## config.mk

```make
export PLATFORM = asap7
export DESIGN_NAME = fp_addsub_pipe
export DESIGN_NICKNAME = d
export VERILOG_FILES = /design/src/rtl/fp_addsub_pipe.sv
export SDC_FILE = /design/constraint.sdc
export NUM_CORES = 1
export LEC_CHECK = 0
export BUFFER_PORTS_ARGS = -buffer_cell BUFx2_ASAP7_75t_R
export CORE_ASPECT_RATIO = 2
export CORE_MARGIN = 1.2
export CORE_UTILIZATION = 40
export CORNER = TC
export CTS_CLUSTER_SIZE = 25
export DETAILED_ROUTE_END_ITERATION = 8
export PLACE_DENSITY = 0.65
export SYNTH_ARGS = -nofsm -noshare
export SYNTH_HDL_FRONTEND = slang
export SYNTH_SLANG_ARGS = --single-unit
```

## constraint.sdc

```tcl
# times in ps, capacitances in fF
create_clock -name clk -period 451 [get_ports clk]
set_input_delay 0 -clock clk [delete_from_list [all_inputs] [get_ports clk]]
set_output_delay 0 -clock clk [all_outputs]
set_load 1 [all_outputs]
```

## src/rtl/fp_addsub_pipe.sv

```systemverilog
// Pipelined minifloat adder/subtractor: align, add, normalize/round, then a
// result register. Denormals flush to zero; saturates instead of producing Inf.
module fp_addsub_pipe #(
  parameter int EXP_W = 4,
  parameter int MAN_W = 3,
  parameter int BIAS  = 7
) (
  input  logic                 clk,
  input  logic                 rst_n,
  input  logic                 ena,
  input  logic                 in_valid,
  output logic                 in_ready,
  input  logic [EXP_W+MAN_W:0] in_a,
  input  logic [EXP_W+MAN_W:0] in_b,
  input  logic                 in_sub,
  output logic                 out_valid,
  input  logic                 out_ready,
  output logic [EXP_W+MAN_W:0] out_result,
  output logic [3:0]           out_flags
);
  localparam int W     = 1 + EXP_W + MAN_W;
  localparam int ALN_W = MAN_W + 4;
  localparam int SUM_W = MAN_W + 5;
  localparam int LZ_W  = $clog2(SUM_W);
  localparam int E_W   = EXP_W + LZ_W + 2;
  localparam int DMAX  = MAN_W + 3;
  localparam logic signed [E_W-1:0] EMAX = E_W'(2**EXP_W - 1);

  if (EXP_W < 3 || MAN_W < 2 || BIAS < 1 || BIAS >= 2**EXP_W - 1) begin : g_bad_param
    $error("fp_addsub_pipe: unsupported EXP_W/MAN_W/BIAS");
  end

  function automatic logic [MAN_W+1:0] rne(input logic [ALN_W-1:0] n);
    logic up;
    up = n[2] & (n[1] | n[0] | n[3]);
    return {1'b0, n[ALN_W-1:3]} + {{(MAN_W+1){1'b0}}, up};
  endfunction

  function automatic logic [W-1:0] sat_max(input logic s);
    return {s, {EXP_W{1'b1}}, {MAN_W{1'b1}}};
  endfunction

  function automatic logic [LZ_W-1:0] lzc(input logic [ALN_W-1:0] v);
    logic [LZ_W-1:0] c;
    c = LZ_W'(ALN_W);
    for (int i = 0; i < ALN_W; i++)
      if (v[i]) c = LZ_W'(ALN_W - 1 - i);
    return c;
  endfunction

  logic stall;
  logic out_valid_q;
  logic [W-1:0] out_result_q;
  logic [3:0] out_flags_q;

  assign stall      = ~ena | (out_valid_q & ~out_ready);
  assign in_ready   = ~stall;
  assign out_valid  = out_valid_q;
  assign out_result = out_result_q;
  assign out_flags  = out_flags_q;

  // ---- stage 1: swap, hidden bit, alignment shift with sticky
  logic             a_s, b_s, a_z, b_z, swap, l_s, s_s;
  logic [EXP_W-1:0] a_e, b_e, l_e, s_e, diff;
  logic [MAN_W-1:0] a_m, b_m, l_m, s_m;
  logic [2*MAN_W+5:0] s_wide;
  logic             sgn_p1_d, sub_p1_d, byp_p1_d, bypz_p1_d;
  logic [ALN_W-1:0] lsig_p1_d, ssig_p1_d;
  logic [W-1:0]     bypv_p1_d;

  assign a_s = in_a[W-1];
  assign b_s = in_b[W-1] ^ in_sub;
  assign a_e = in_a[W-2 -: EXP_W];
  assign b_e = in_b[W-2 -: EXP_W];
  assign a_m = in_a[MAN_W-1:0];
  assign b_m = in_b[MAN_W-1:0];
  assign a_z = (a_e == '0);
  assign b_z = (b_e == '0);

  always_comb begin
    swap   = {b_e, b_m} > {a_e, a_m};
    l_s    = swap ? b_s : a_s;
    s_s    = swap ? a_s : b_s;
    l_e    = swap ? b_e : a_e;
    s_e    = swap ? a_e : b_e;
    l_m    = swap ? b_m : a_m;
    s_m    = swap ? a_m : b_m;
    diff   = l_e - s_e;
    s_wide = {1'b1, s_m, {(MAN_W+5){1'b0}}} >> diff;
    if (32'(diff) >= DMAX) ssig_p1_d = {{(ALN_W-1){1'b0}}, 1'b1};
    else ssig_p1_d = {s_wide[2*MAN_W+5 -: MAN_W+3], |s_wide[MAN_W+2:0]};
    lsig_p1_d = {1'b1, l_m, 3'b000};
    sgn_p1_d  = l_s;
    sub_p1_d  = l_s ^ s_s;
    byp_p1_d  = a_z | b_z;
    bypz_p1_d = a_z & b_z;
    // A zero operand passes the other through untouched (B with in_sub applied).
    if (a_z & b_z) bypv_p1_d = '0;
    else if (a_z)  bypv_p1_d = {b_s, b_e, b_m};
    else           bypv_p1_d = in_a;
  end

  logic             vld_p1_q, sgn_p1_q, sub_p1_q, byp_p1_q, bypz_p1_q;
  logic [EXP_W-1:0] exp_p1_q;
  logic [ALN_W-1:0] lsig_p1_q, ssig_p1_q;
  logic [W-1:0]     bypv_p1_q;

  // ---- stage 2: magnitude add or subtract (L >= S, never negative)
  logic [SUM_W-1:0] sum_p2_d;
  assign sum_p2_d = sub_p1_q ? ({1'b0, lsig_p1_q} - {1'b0, ssig_p1_q})
                             : ({1'b0, lsig_p1_q} + {1'b0, ssig_p1_q});

  logic             vld_p2_q, sgn_p2_q, byp_p2_q, bypz_p2_q;
  logic [EXP_W-1:0] exp_p2_q;
  logic [SUM_W-1:0] sum_p2_q;
  logic [W-1:0]     bypv_p2_q;

  // ---- stage 3: normalize, round to nearest even, saturate/flush
  logic [ALN_W-1:0]      n_p3;
  logic [LZ_W-1:0]       lz_p3;
  logic signed [E_W-1:0] e_p3;
  logic [MAN_W+1:0]      rsig_p3;
  logic [MAN_W-1:0]      man_p3;
  logic                  inx_p3;
  logic [W-1:0]          res_p3_d;
  logic [3:0]            flg_p3_d;

  always_comb begin
    n_p3     = '0;
    lz_p3    = '0;
    e_p3     = '0;
    rsig_p3  = '0;
    man_p3   = '0;
    inx_p3   = 1'b0;
    res_p3_d = '0;
    flg_p3_d = '0;
    if (byp_p2_q) begin
      res_p3_d = bypv_p2_q;
      flg_p3_d = {3'b000, bypz_p2_q};
    end else if (sum_p2_q == '0) begin
      flg_p3_d = 4'b0001;
    end else begin
      if (sum_p2_q[SUM_W-1]) begin
        n_p3 = {sum_p2_q[SUM_W-1:2], |sum_p2_q[1:0]};
        e_p3 = E_W'(exp_p2_q) + E_W'(1);
      end else begin
        lz_p3 = lzc(sum_p2_q[ALN_W-1:0]);
        n_p3  = sum_p2_q[ALN_W-1:0] << lz_p3;
        e_p3  = E_W'(exp_p2_q) - E_W'(lz_p3);
      end
      inx_p3  = |n_p3[2:0];
      rsig_p3 = rne(n_p3);
      if (rsig_p3[MAN_W+1]) begin
        e_p3   = e_p3 + E_W'(1);
        man_p3 = rsig_p3[MAN_W:1];
      end else begin
        man_p3 = rsig_p3[MAN_W-1:0];
      end
      if (e_p3 > EMAX) begin
        res_p3_d = sat_max(sgn_p2_q);
        flg_p3_d = 4'b1010;
      end else if (e_p3[E_W-1] || e_p3 == '0) begin
        flg_p3_d = 4'b0111;
      end else begin
        res_p3_d = {sgn_p2_q, e_p3[EXP_W-1:0], man_p3};
        flg_p3_d = {2'b00, inx_p3, 1'b0};
      end
    end
  end

  always_ff @(posedge clk or negedge rst_n) begin
    if (!rst_n) begin
      vld_p1_q     <= 1'b0;
      vld_p2_q     <= 1'b0;
      out_valid_q  <= 1'b0;
      out_result_q <= '0;
      out_flags_q  <= '0;
    end else if (!stall) begin
      vld_p1_q    <= in_valid;
      vld_p2_q    <= vld_p1_q;
      out_valid_q <= vld_p2_q;
      if (vld_p2_q) begin
        out_result_q <= res_p3_d;
        out_flags_q  <= flg_p3_d;
      end
    end
  end

  // Datapath registers load only with valid data and need no reset.
  always_ff @(posedge clk) begin
    if (!stall && in_valid) begin
      sgn_p1_q  <= sgn_p1_d;
      sub_p1_q  <= sub_p1_d;
      exp_p1_q  <= l_e;
      lsig_p1_q <= lsig_p1_d;
      ssig_p1_q <= ssig_p1_d;
      byp_p1_q  <= byp_p1_d;
      bypz_p1_q <= bypz_p1_d;
      bypv_p1_q <= bypv_p1_d;
    end
    if (!stall && vld_p1_q) begin
      sgn_p2_q  <= sgn_p1_q;
      exp_p2_q  <= exp_p1_q;
      sum_p2_q  <= sum_p2_d;
      byp_p2_q  <= byp_p1_q;
      bypz_p2_q <= bypz_p1_q;
      bypv_p2_q <= bypv_p1_q;
    end
  end
endmodule

```

=== After elaboration in Yosys (flattened, before gate mapping) ===
Cells that the tools add are included.

* $add $sub $neg: 7
* Multipliers: 0
* Order comparisons: 3
* Div/mod/pow operators: 0
* Reduce and logical (&&, ||, !) cells: 12
* Muxes and demuxes: 36
* Equal/unequal tests: 0
* Bitwise gates (word level): 12
* Shifts and indexed selects: 2

{| class="wikitable"
|+ Operators by type and width
! operator !! number
|-
| $mux W9 || 6
|-
| $mux W8 || 6
|-
| $mux W3 || 13
|-
| $mux W7 || 3
|-
| $mux W4 || 5
|-
| $shr A12 B4 Y12 || 1
|-
| $add A9 B2 Y9 const B || 1
|-
| $gt A9 B5 Y1 const B || 1
|-
| $logic_not A9 Y1 || 1
|-
| $add A7 B7 Y8 || 1
|-
| $logic_not A4 Y1 || 2
|-
| $logic_not A8 Y1 || 1
|-
| $sub A7 B7 Y8 || 1
|-
| $gt A7 B7 Y1 || 1
|-
| $shl A7 B3 Y7 || 1
|-
| $reduce_or A6 Y1 || 1
|-
| $add A4 B1 Y5 || 1
|-
| $add A4 B1 Y5 const B || 1
|-
| $sub A4 B3 Y5 || 1
|-
| $ge A4 B3 Y1 const B || 1
|-
| $or A1 B1 Y1 || 4
|-
| $sub A4 B4 Y4 || 1
|-
| $and A1 B1 Y1 || 3
|-
| $mux W1 || 3
|-
| 8 further kinds || 12
|}

* Output and inout bits: 14
* Memory bits (read-only): 0
* Input port bits: 22
* Flip-flop bits (word level): 64
* Bits in writable memories: 0
* Logic and storage cells: 91
* Latch bits: 0
* Memories kept: 0

=== Logic depth before layout (Yosys ltp) ===
Gate-level depths: netlist of run 1.

* Depth after elaboration: 27
* Gate-level depth with buffers: 16
* Depth with buffers taken out: 15

=== Worst setup path before layout of run 1 ===
OpenSTA, ideal clock, no wires.

* Path kind: flip-flop to flip-flop
* Start: register sum_p2_q[6]
* End: register out_result_q[1] (netlist: out_result[1])
* Data arrival time: 421.1 ps
* Buffers on the path: 2
* Path slack: 1.8 ps
* Period minus slack after synthesis: 449.2 ps
* Library setup time: 28.1 ps
* Cell stages (with the launch flop): 14
* Required time: 422.9 ps
* Cells stage by stage: DFFHQNx1 > BUFx3 > NAND2x2 > AOI21x1 > INVx2 > FAx1 > AND2x2 > AO21x1 > OR4x1 > OR4x1 > AO21x1 > BUFx3 > OA21x2 > AOI22x1

* Longest elaborated chain between the ends: 21
* Elaborated cells between the ends (all ways): 29
* Classes of those cells: add/sub: 3; order compare: 1; shift: 1; mux: 18; bitwise: 3; reduce/logical: 3

{| class="wikitable"
|+ Ends and longest elaborated chain
! what !! line !! text
|-
| start: declaration || 115 || <nowiki>logic [SUM_W-1:0] sum_p2_q;</nowiki>
|-
| start signal: assignment || 204 || <nowiki>sum_p2_q <= sum_p2_d;</nowiki>
|-
| branches (longest 19 deep; another with $add A9 B2 Y9) || - ||
|-
| $mux W8 (*) || 140 || <nowiki>end else if (sum_p2_q == '0) begin</nowiki>
|-
| $mux W8 (*) || 137 || <nowiki>if (byp_p2_q) begin</nowiki>
|-
| end signal: assignment || 183 || <nowiki>out_result_q <= res_p3_d;</nowiki>
|-
| end: declaration || 53 || <nowiki>logic [W-1:0] out_result_q;</nowiki>
|}

Mark *: on every way between the ends. The select of a mux whose other input is x is not followed.
A chain may end at the register's enable or synchronous reset.

=== Worst setup path after layout of run 1 ===
Ends and elaborated chain as after synthesis.

==> results.json, run 1 <==
{
  "gp_congestion": 0.6220,
  "end_kind": "register",
  "finalClockSkew_ps": 4.232,
  "grt_pass1_wl_um": 2156,
  "die_x_um": 11.47,
  "area_growth_pct": 17.75,
  "grtUsageTotal": 0.06937,
  "min-delay-start": "in_b[7]",
  "critPathLaunchType": "register",
  "use_m2": 0.1061,
  "portBuffers": 35,
  "synth_area_um2": 65.79,
  "leakagePower_nw": 59.33,
  "max_slew_margin": 0.6049,
  "cts_made_buffers": 9,
  "p_int_mw": 0.6523,
  "fmax_mhz": 2254,
  "routed_wl_um": 1333,
  "p_comb_frac": 0.583,
  "synthArstFlopShare": 0.2344,
  "grt_overflow": 0,
  "crit_type": "reg2reg",
  "cts_tree": "built",
  "hold_violations": 0,
  "use_m3": 0.1825,
  "place_ws_ps": 2.675,
  "cts_root_buffer": "BUFx4",
  "clockBufferDepth": 2,
  "hpwl_um": 1113,
  "final_antenna_net_count": 0,
  "drtIter0Drc": 168,
  "report.final.slew_viol_count": 0,
  "syn_inst": 515,
  "fin_crit_sh": 0.9836,
  "yosysTopAreaCellShare": 0.2172,
  "synth.most_common_cell": "INVx1",
  "drc": 0,
  "ys_top_cells_by_area": "DFFHQNx1 22%, DFFASRHQNx1 8.6%, OA211x2 6.0%, AOI21x1 5.5%, NAND2x1 5.5%",
  "swShare": 0.3984,
  "path_max_fanout": 5,
  "postSynthAreaPerCell_um2": 0.1277,
  "drive_gt1_frac": 0.4376,
  "cts_sinks": 64,
  "reg2regPathDepth": 12,
  "viasPerCell": 6.441,
  "hold_path_class": "in2reg",
  "critPathRequiredTime_ps": 495,
  "grt_pass1_vias": 4714,
  "vdd_drop_max_mv": 3.299,
  "synth_top_cell_by_area": "DFFHQNx1",
  "crit_top_cell": "OR4x1",
  "worst_hold_path.endpoint": "bypv_p1_q[7]",
  "synth_seq_cells": 64,
  "pwr-share-clk": 0.107,
  "insertion_delay_ps": 63,
  "finalCriticalPeriod_ps": 443.6,
  "num_rows": 66,
  "crit_path_max_incr_delay_ps": 69,
  "initial_utilization": 0.4094,
  "reg2reg_to": "out_result[1]",
  "grt_max_degree": 25,
  "dr.pass1.iters": 4,
  "yosysWarnings": 1,
  "ys_types": 42,
  "worst_pin_slew_ps": 126.4,
  "layout_setup_ws_ps": 7.400,
  "h-tree-depth": 3,
  "status": "finished clean",
  "path_buf_inv": 1,
  "p_seq_frac": 0.310,
  "fillCellCount": 847,
  "wl_per_cell_um": 1.780,
  "dieHeight_um": 20.54,
  "die-area_um2": 235.5,
  "setup_viol": 0,
  "clk_pin_slew_ps": 24,
  "cp_slowest_cell": "DFFHQNx1",
  "ys_seq_area_frac": 0.3036,
  "vias": 4824,
  "grtUsagem4": 0.01149,
  "r2r_start": "sum_p2_q[6]",
  "hold_depth": 5,
  "layout.nets": 638,
  "cp.arrival_ps": 488,
  "hold_ws_ps": 5.275,
  "top_usage_layer": "M3",
  "synth_commonest_cells": "63 x INVx1, 49 x DFFHQNx1, 41 x NAND2x1",
  "coreArea_um2": 160.7,
  "drv_cap": 0,
  "p_per_area_nw_per_um2": 14000,
  "reg2reg_slack_ps": 7,
  "rsz0062_at_grt": "yes",
  "crit_chain": "BUFx3 > NAND2x2 > OAI21x1 > NAND2x1 > FAx1 > AND2x2 > AO21x1 > OR4x1 > OR4x1 > AO21x2 > OR4x1 > AOI22x1",
  "switching_power_mw": 0.4320,
  "crit_family": "simple AND/OR/NAND/NOR gates",
  "ios": 36,
  "antenna_cells": 0,
  "synthFlopType": "DFFHQNx1"
}
-- area by class of cell --
cell class / count / area (um^2) / area share
Clock buffer: 10 / 1.094 / 0.01412
Clock inverter: 6 / 0.5249 / 0.006776
Inverter: 65 / 2.887 / 0.03727
Multi-Input combinational cell: 356 / 40.65 / 0.5248
Sequential cell: 64 / 19.97 / 0.2579
Tap cell: 132 / 3.849 / 0.04969
Tie cell: 15 / 0.6561 / 0.008470
Timing Repair Buffer: 101 / 7.829 / 0.1011
-- metrics by stage --
step                  util  power (mW)  setup TNS (ps)  instances  instance area [um^2]
detailed placement  0.4521      0.9614               0        691                 72.65
global route        0.4820       1.123          -12.16        749                 77.46
CTS                 0.4794       1.079               0        745                 77.04
floorplan                -      0.8481               0        529                 66.40
finish              0.4820       1.084               0        749                 77.46
global placement    0.4521      0.9526               0        691                 72.65
-- placed cells by master (no fill, tap or decap), types with 12 or more instances in the layout --
cell and instances:
AND2x2 30, AND3x1 13, AO21x1 29, AOI21x1 31, BUFx2 73, BUFx3 27, DFFASRHQNx1 15, DFFHQNx1 49
INVx1 62, NAND2x1 40, OA211x2 34, OA21x2 30, OAI21x1 12, OR3x1 17, TIEHIx1 15, XNOR2x2 17
-- worst reg2reg max path, stage by stage (launching register included) --
cell and delay (ps):
DFFHQNx1 69, BUFx3 33, NAND2x2 15, OAI21x1 17, NAND2x1 21, FAx1 41
AND2x2 25, AO21x1 24, OR4x1 38, OR4x1 50, AO21x2 37, OR4x1 41
AOI22x1 16
-- power by group through the flow --
stage	Combinational, mW	Sequential (mW)	Clock (mW)
finish	0.632	0.336	0.116
global route	0.659	0.342	0.122
CTS	0.623	0.338	0.118
detailed placement	0.616	0.345	0
global placement	0.610	0.343	0
floorplan	0.522	0.326	0
-- per-layer routing --
metal	wire, um	part of all wire
M2	393	0.29
M3	845	0.63
M4	46	0.035
M5	48	0.036
M6	0	0
M7	0	0
-- timing repair --
action                                  CTS  global route
endpoints found under the setup margin    0             7
resized for setup                         0             2
hold endpoints to repair                 40             0
setup buffers                             0             4
hold buffers                             38             0
-- registers in the layout, summed over array words and instances, names as in the netlist --
register    cells
sgn_p1_q        1
exp_p1_q        4
bypv_p2_q       8
vld_p2_q        1
vld_p1_q        1
lsig_p1_q       3
bypz_p1_q       1
exp_p2_q        4
out_flags       4
ssig_p1_q       7
out_result      8
bypv_p1_q       8
byp_p2_q        1
out_valid       1
byp_p1_q        1
sgn_p2_q        1
sum_p2_q        8
bypz_p2_q       1
sub_p1_q        1
-- worst max path at each step --
| stage | startpoint | end | slack [ps] | cells past startpoint |
|---|---|---|---|---|
| global placement | sum_p2_q[6] | out_result[1] | 7 | 10 |
| CTS | sum_p2_q[6] | out_result[1] | 5 | 12 |
| floorplan | sum_p2_q[6] | out_result[1] | 2 | 13 |
| detailed placement | sum_p2_q[6] | out_result[1] | 3 | 10 |
| finish | sum_p2_q[6] | out_result[1] | 7 | 12 |
| global route | sum_p2_q[6] | out_result[1] | -7 | 12 |
-- cell families after synthesis --
kind of cell | synth area share
simple gates | 0.1851
xor+xnor | 0.04876
fa+ha+maj | 0.02238
buf+inv | 0.07868
flops | 0.3036
compound gates | 0.3608
other cells | 0.0006649
Power figures use the tool's default switching activity.
==> run 2, diff against run 1 <==
Settings changed: CORE_UTILIZATION 40 to 50, PLACE_DENSITY 0.65 to 0.77.
==> results.json, run 2 (same netlist as run 1, synthesis figures left out) <==
{
  "status": "finished clean",
  "grt_overflow": 0,
  "initial_utilization": 0.5133,
  "grt_pass1_wl_um": 2125,
  "cp_slowest_cell": "DFFHQNx1",
  "p_per_area_nw_per_um2": 14120,
  "path_max_fanout": 6,
  "h-tree-depth": 3,
  "portBuffers": 35,
  "p_total_mw": 1.089,
  "drc": 0,
  "routed_wl_um": 1285,
  "die_x_um": 10.51,
  "crit_path_max_incr_delay_ps": 72,
  "fmax_mhz": 2233,
  "cp.arrival_ps": 491,
  "vias": 4937,
  "antenna_cells": 0,
  "critPathLaunchType": "register",
  "area_growth_pct": 17.22,
  "cts_made_buffers": 9,
  "fin_tns_setup_ps": 0,
  "reg2reg_slack_ps": 3,
  "drv_cap": 0,
  "worst_pin_slew_ps": 154.2,
  "layout_setup_ws_ps": 3.083,
  "crit_top_cell": "FAx1",
  "final_common_cell": "BUFx2",
  "drive_gt1_frac": 0.4369,
  "viasPerCell": 6.708,
  "instances_no_fill": 736,
  "ios": 36,
  "num_rows": 59,
  "rsz0062_at_grt": "yes",
  "final_cell_mix": "74 x BUFx2, 63 x INVx1, 49 x DFFHQNx1",
  "vdd_drop_max_mv": 3.335,
  "die-area_um2": 195.7,
  "numPlacedInstances": 673,
  "final_util": 0.6016,
  "critPathRequiredTime_ps": 494,
  "max_slew_margin": 0.5181,
  "hold_path_class": "in2async",
  "clockBufferDepth": 2,
  "grtUsageTotal": 0.08193,
  "dr.pass1.iters": 4,
  "coreArea_um2": 128.2,
  "leakagePower_nw": 59.35,
  "hpwl_um": 1049,
  "cts_root_buffer": "BUFx4",
  "finalClockSkew_ps": 4.407,
  "fin_crit_sh": 0.9932,
  "final_antenna_net_count": 0,
  "gp_congestion": 0.6222,
  "setup_viol": 0,
  "finalCriticalPeriod_ps": 447.9,
  "place_area_um2": 71.89,
  "hold_violations": 0,
  "end_kind": "register",
  "grt_max_degree": 25,
  "hold_ws_ps": 2.082,
  "crit_chain": "BUFx6f > NAND2x2 > AOI21x1 > INVx2 > FAx1 > INVx1 > FAx1 > OAI22x1 > AND2x2 > NOR2x1 > AND3x1 > OA31x2 > NOR3x1 > OR3x1 > AOI221x1",
  "grt_pass1_vias": 4846,
  "cts_sinks": 64,
  "finish.instance_area_um2": 77.11,
  "drtIter0Drc": 132,
  "dieHeight_um": 18.62,
  "layout.nets": 639,
  "insertion_delay_ps": 62,
  "report.final.slew_viol_count": 0,
  "crit_type": "reg2reg",
  "cts_tree": "built",
  "place_ws_ps": 0.4467,
  "wl_per_cell_um": 1.746,
  "clk_pin_slew_ps": 23
}
run 2: changes by cell type in the layout (fill, tap and decap cells not counted):
cell,change
BUFx2,+1
INVx1,+1
INVx2,-1
run 2: path summary, 6_finish.rpt:
path,endpoint,depth (start not counted),startpoint
min reg2reg,bypz_p2_q,1,bypz_p2_q
min,out_valid,5,rst_n
max in group asynchronous,out_flags[0],5,rst_n
max,out_flags[0],15,sum_p2_q[6]
max reg2reg,out_flags[0],15,sum_p2_q[6]
min in group clk,bypv_p1_q[4],4,in_b[4]
run 2: power breakdown:
| part | internal [mW] | switching, mW | leakage [nW] |
|---|---|---|---|
| Combinational | 0.333 | 0.301 | 43.6 |
| Clock | 0.0498 | 0.0646 | 1.93 |
| Sequential | 0.273 | 0.0672 | 13.8 |
run 2: area by class of cell:
type | instances | area (um^2)
Multi-Input combinational cell | 356 | 40.65
Tie cell | 15 | 0.6561
Sequential cell | 64 | 19.97
Timing Repair Buffer | 102 | 7.902
Fill cell | 658 | 51.06
Clock buffer | 10 | 1.094
Clock inverter | 6 | 0.5249
Tap cell | 118 | 3.441
Inverter | 65 | 2.872
run 2: timing repair:
item,4_1_cts,5_1_grt
endpoints found under the hold margin,40,0
setup buffers,0,8
resized for setup,0,1
hold buffers,38,0
setup endpoints to repair,0,12
run 2: layer usage:
| metal | track usage | vias up | wire length (um) | part of all wire |
|---|---|---|---|---|
| M7 | 0 | - | 0 | 0 |
| M1 | - | 1988 | - | - |
| M3 | 0.2078 | 206 | 770 | 0.60 |
| M2 | 0.1301 | 2677 | 383 | 0.30 |
| M6 | 0 | 0 | 0 | 0 |
| M4 | 0.01667 | 66 | 58 | 0.045 |
| M5 | 0.03566 | 0 | 73 | 0.057 |
run 2: worst max-delay path, delay by kind of cell, from the launching register on:
| family | cells | cell delay (ps) |
|---|---|---|
| and+or+nand+nor | 6 | 141 |
| adders and majority gates | 2 | 56 |
| DFF | 1 | 72 |
| buffers and inverters | 3 | 63 |
| AOI/OAI and AO/OA | 4 | 93 |
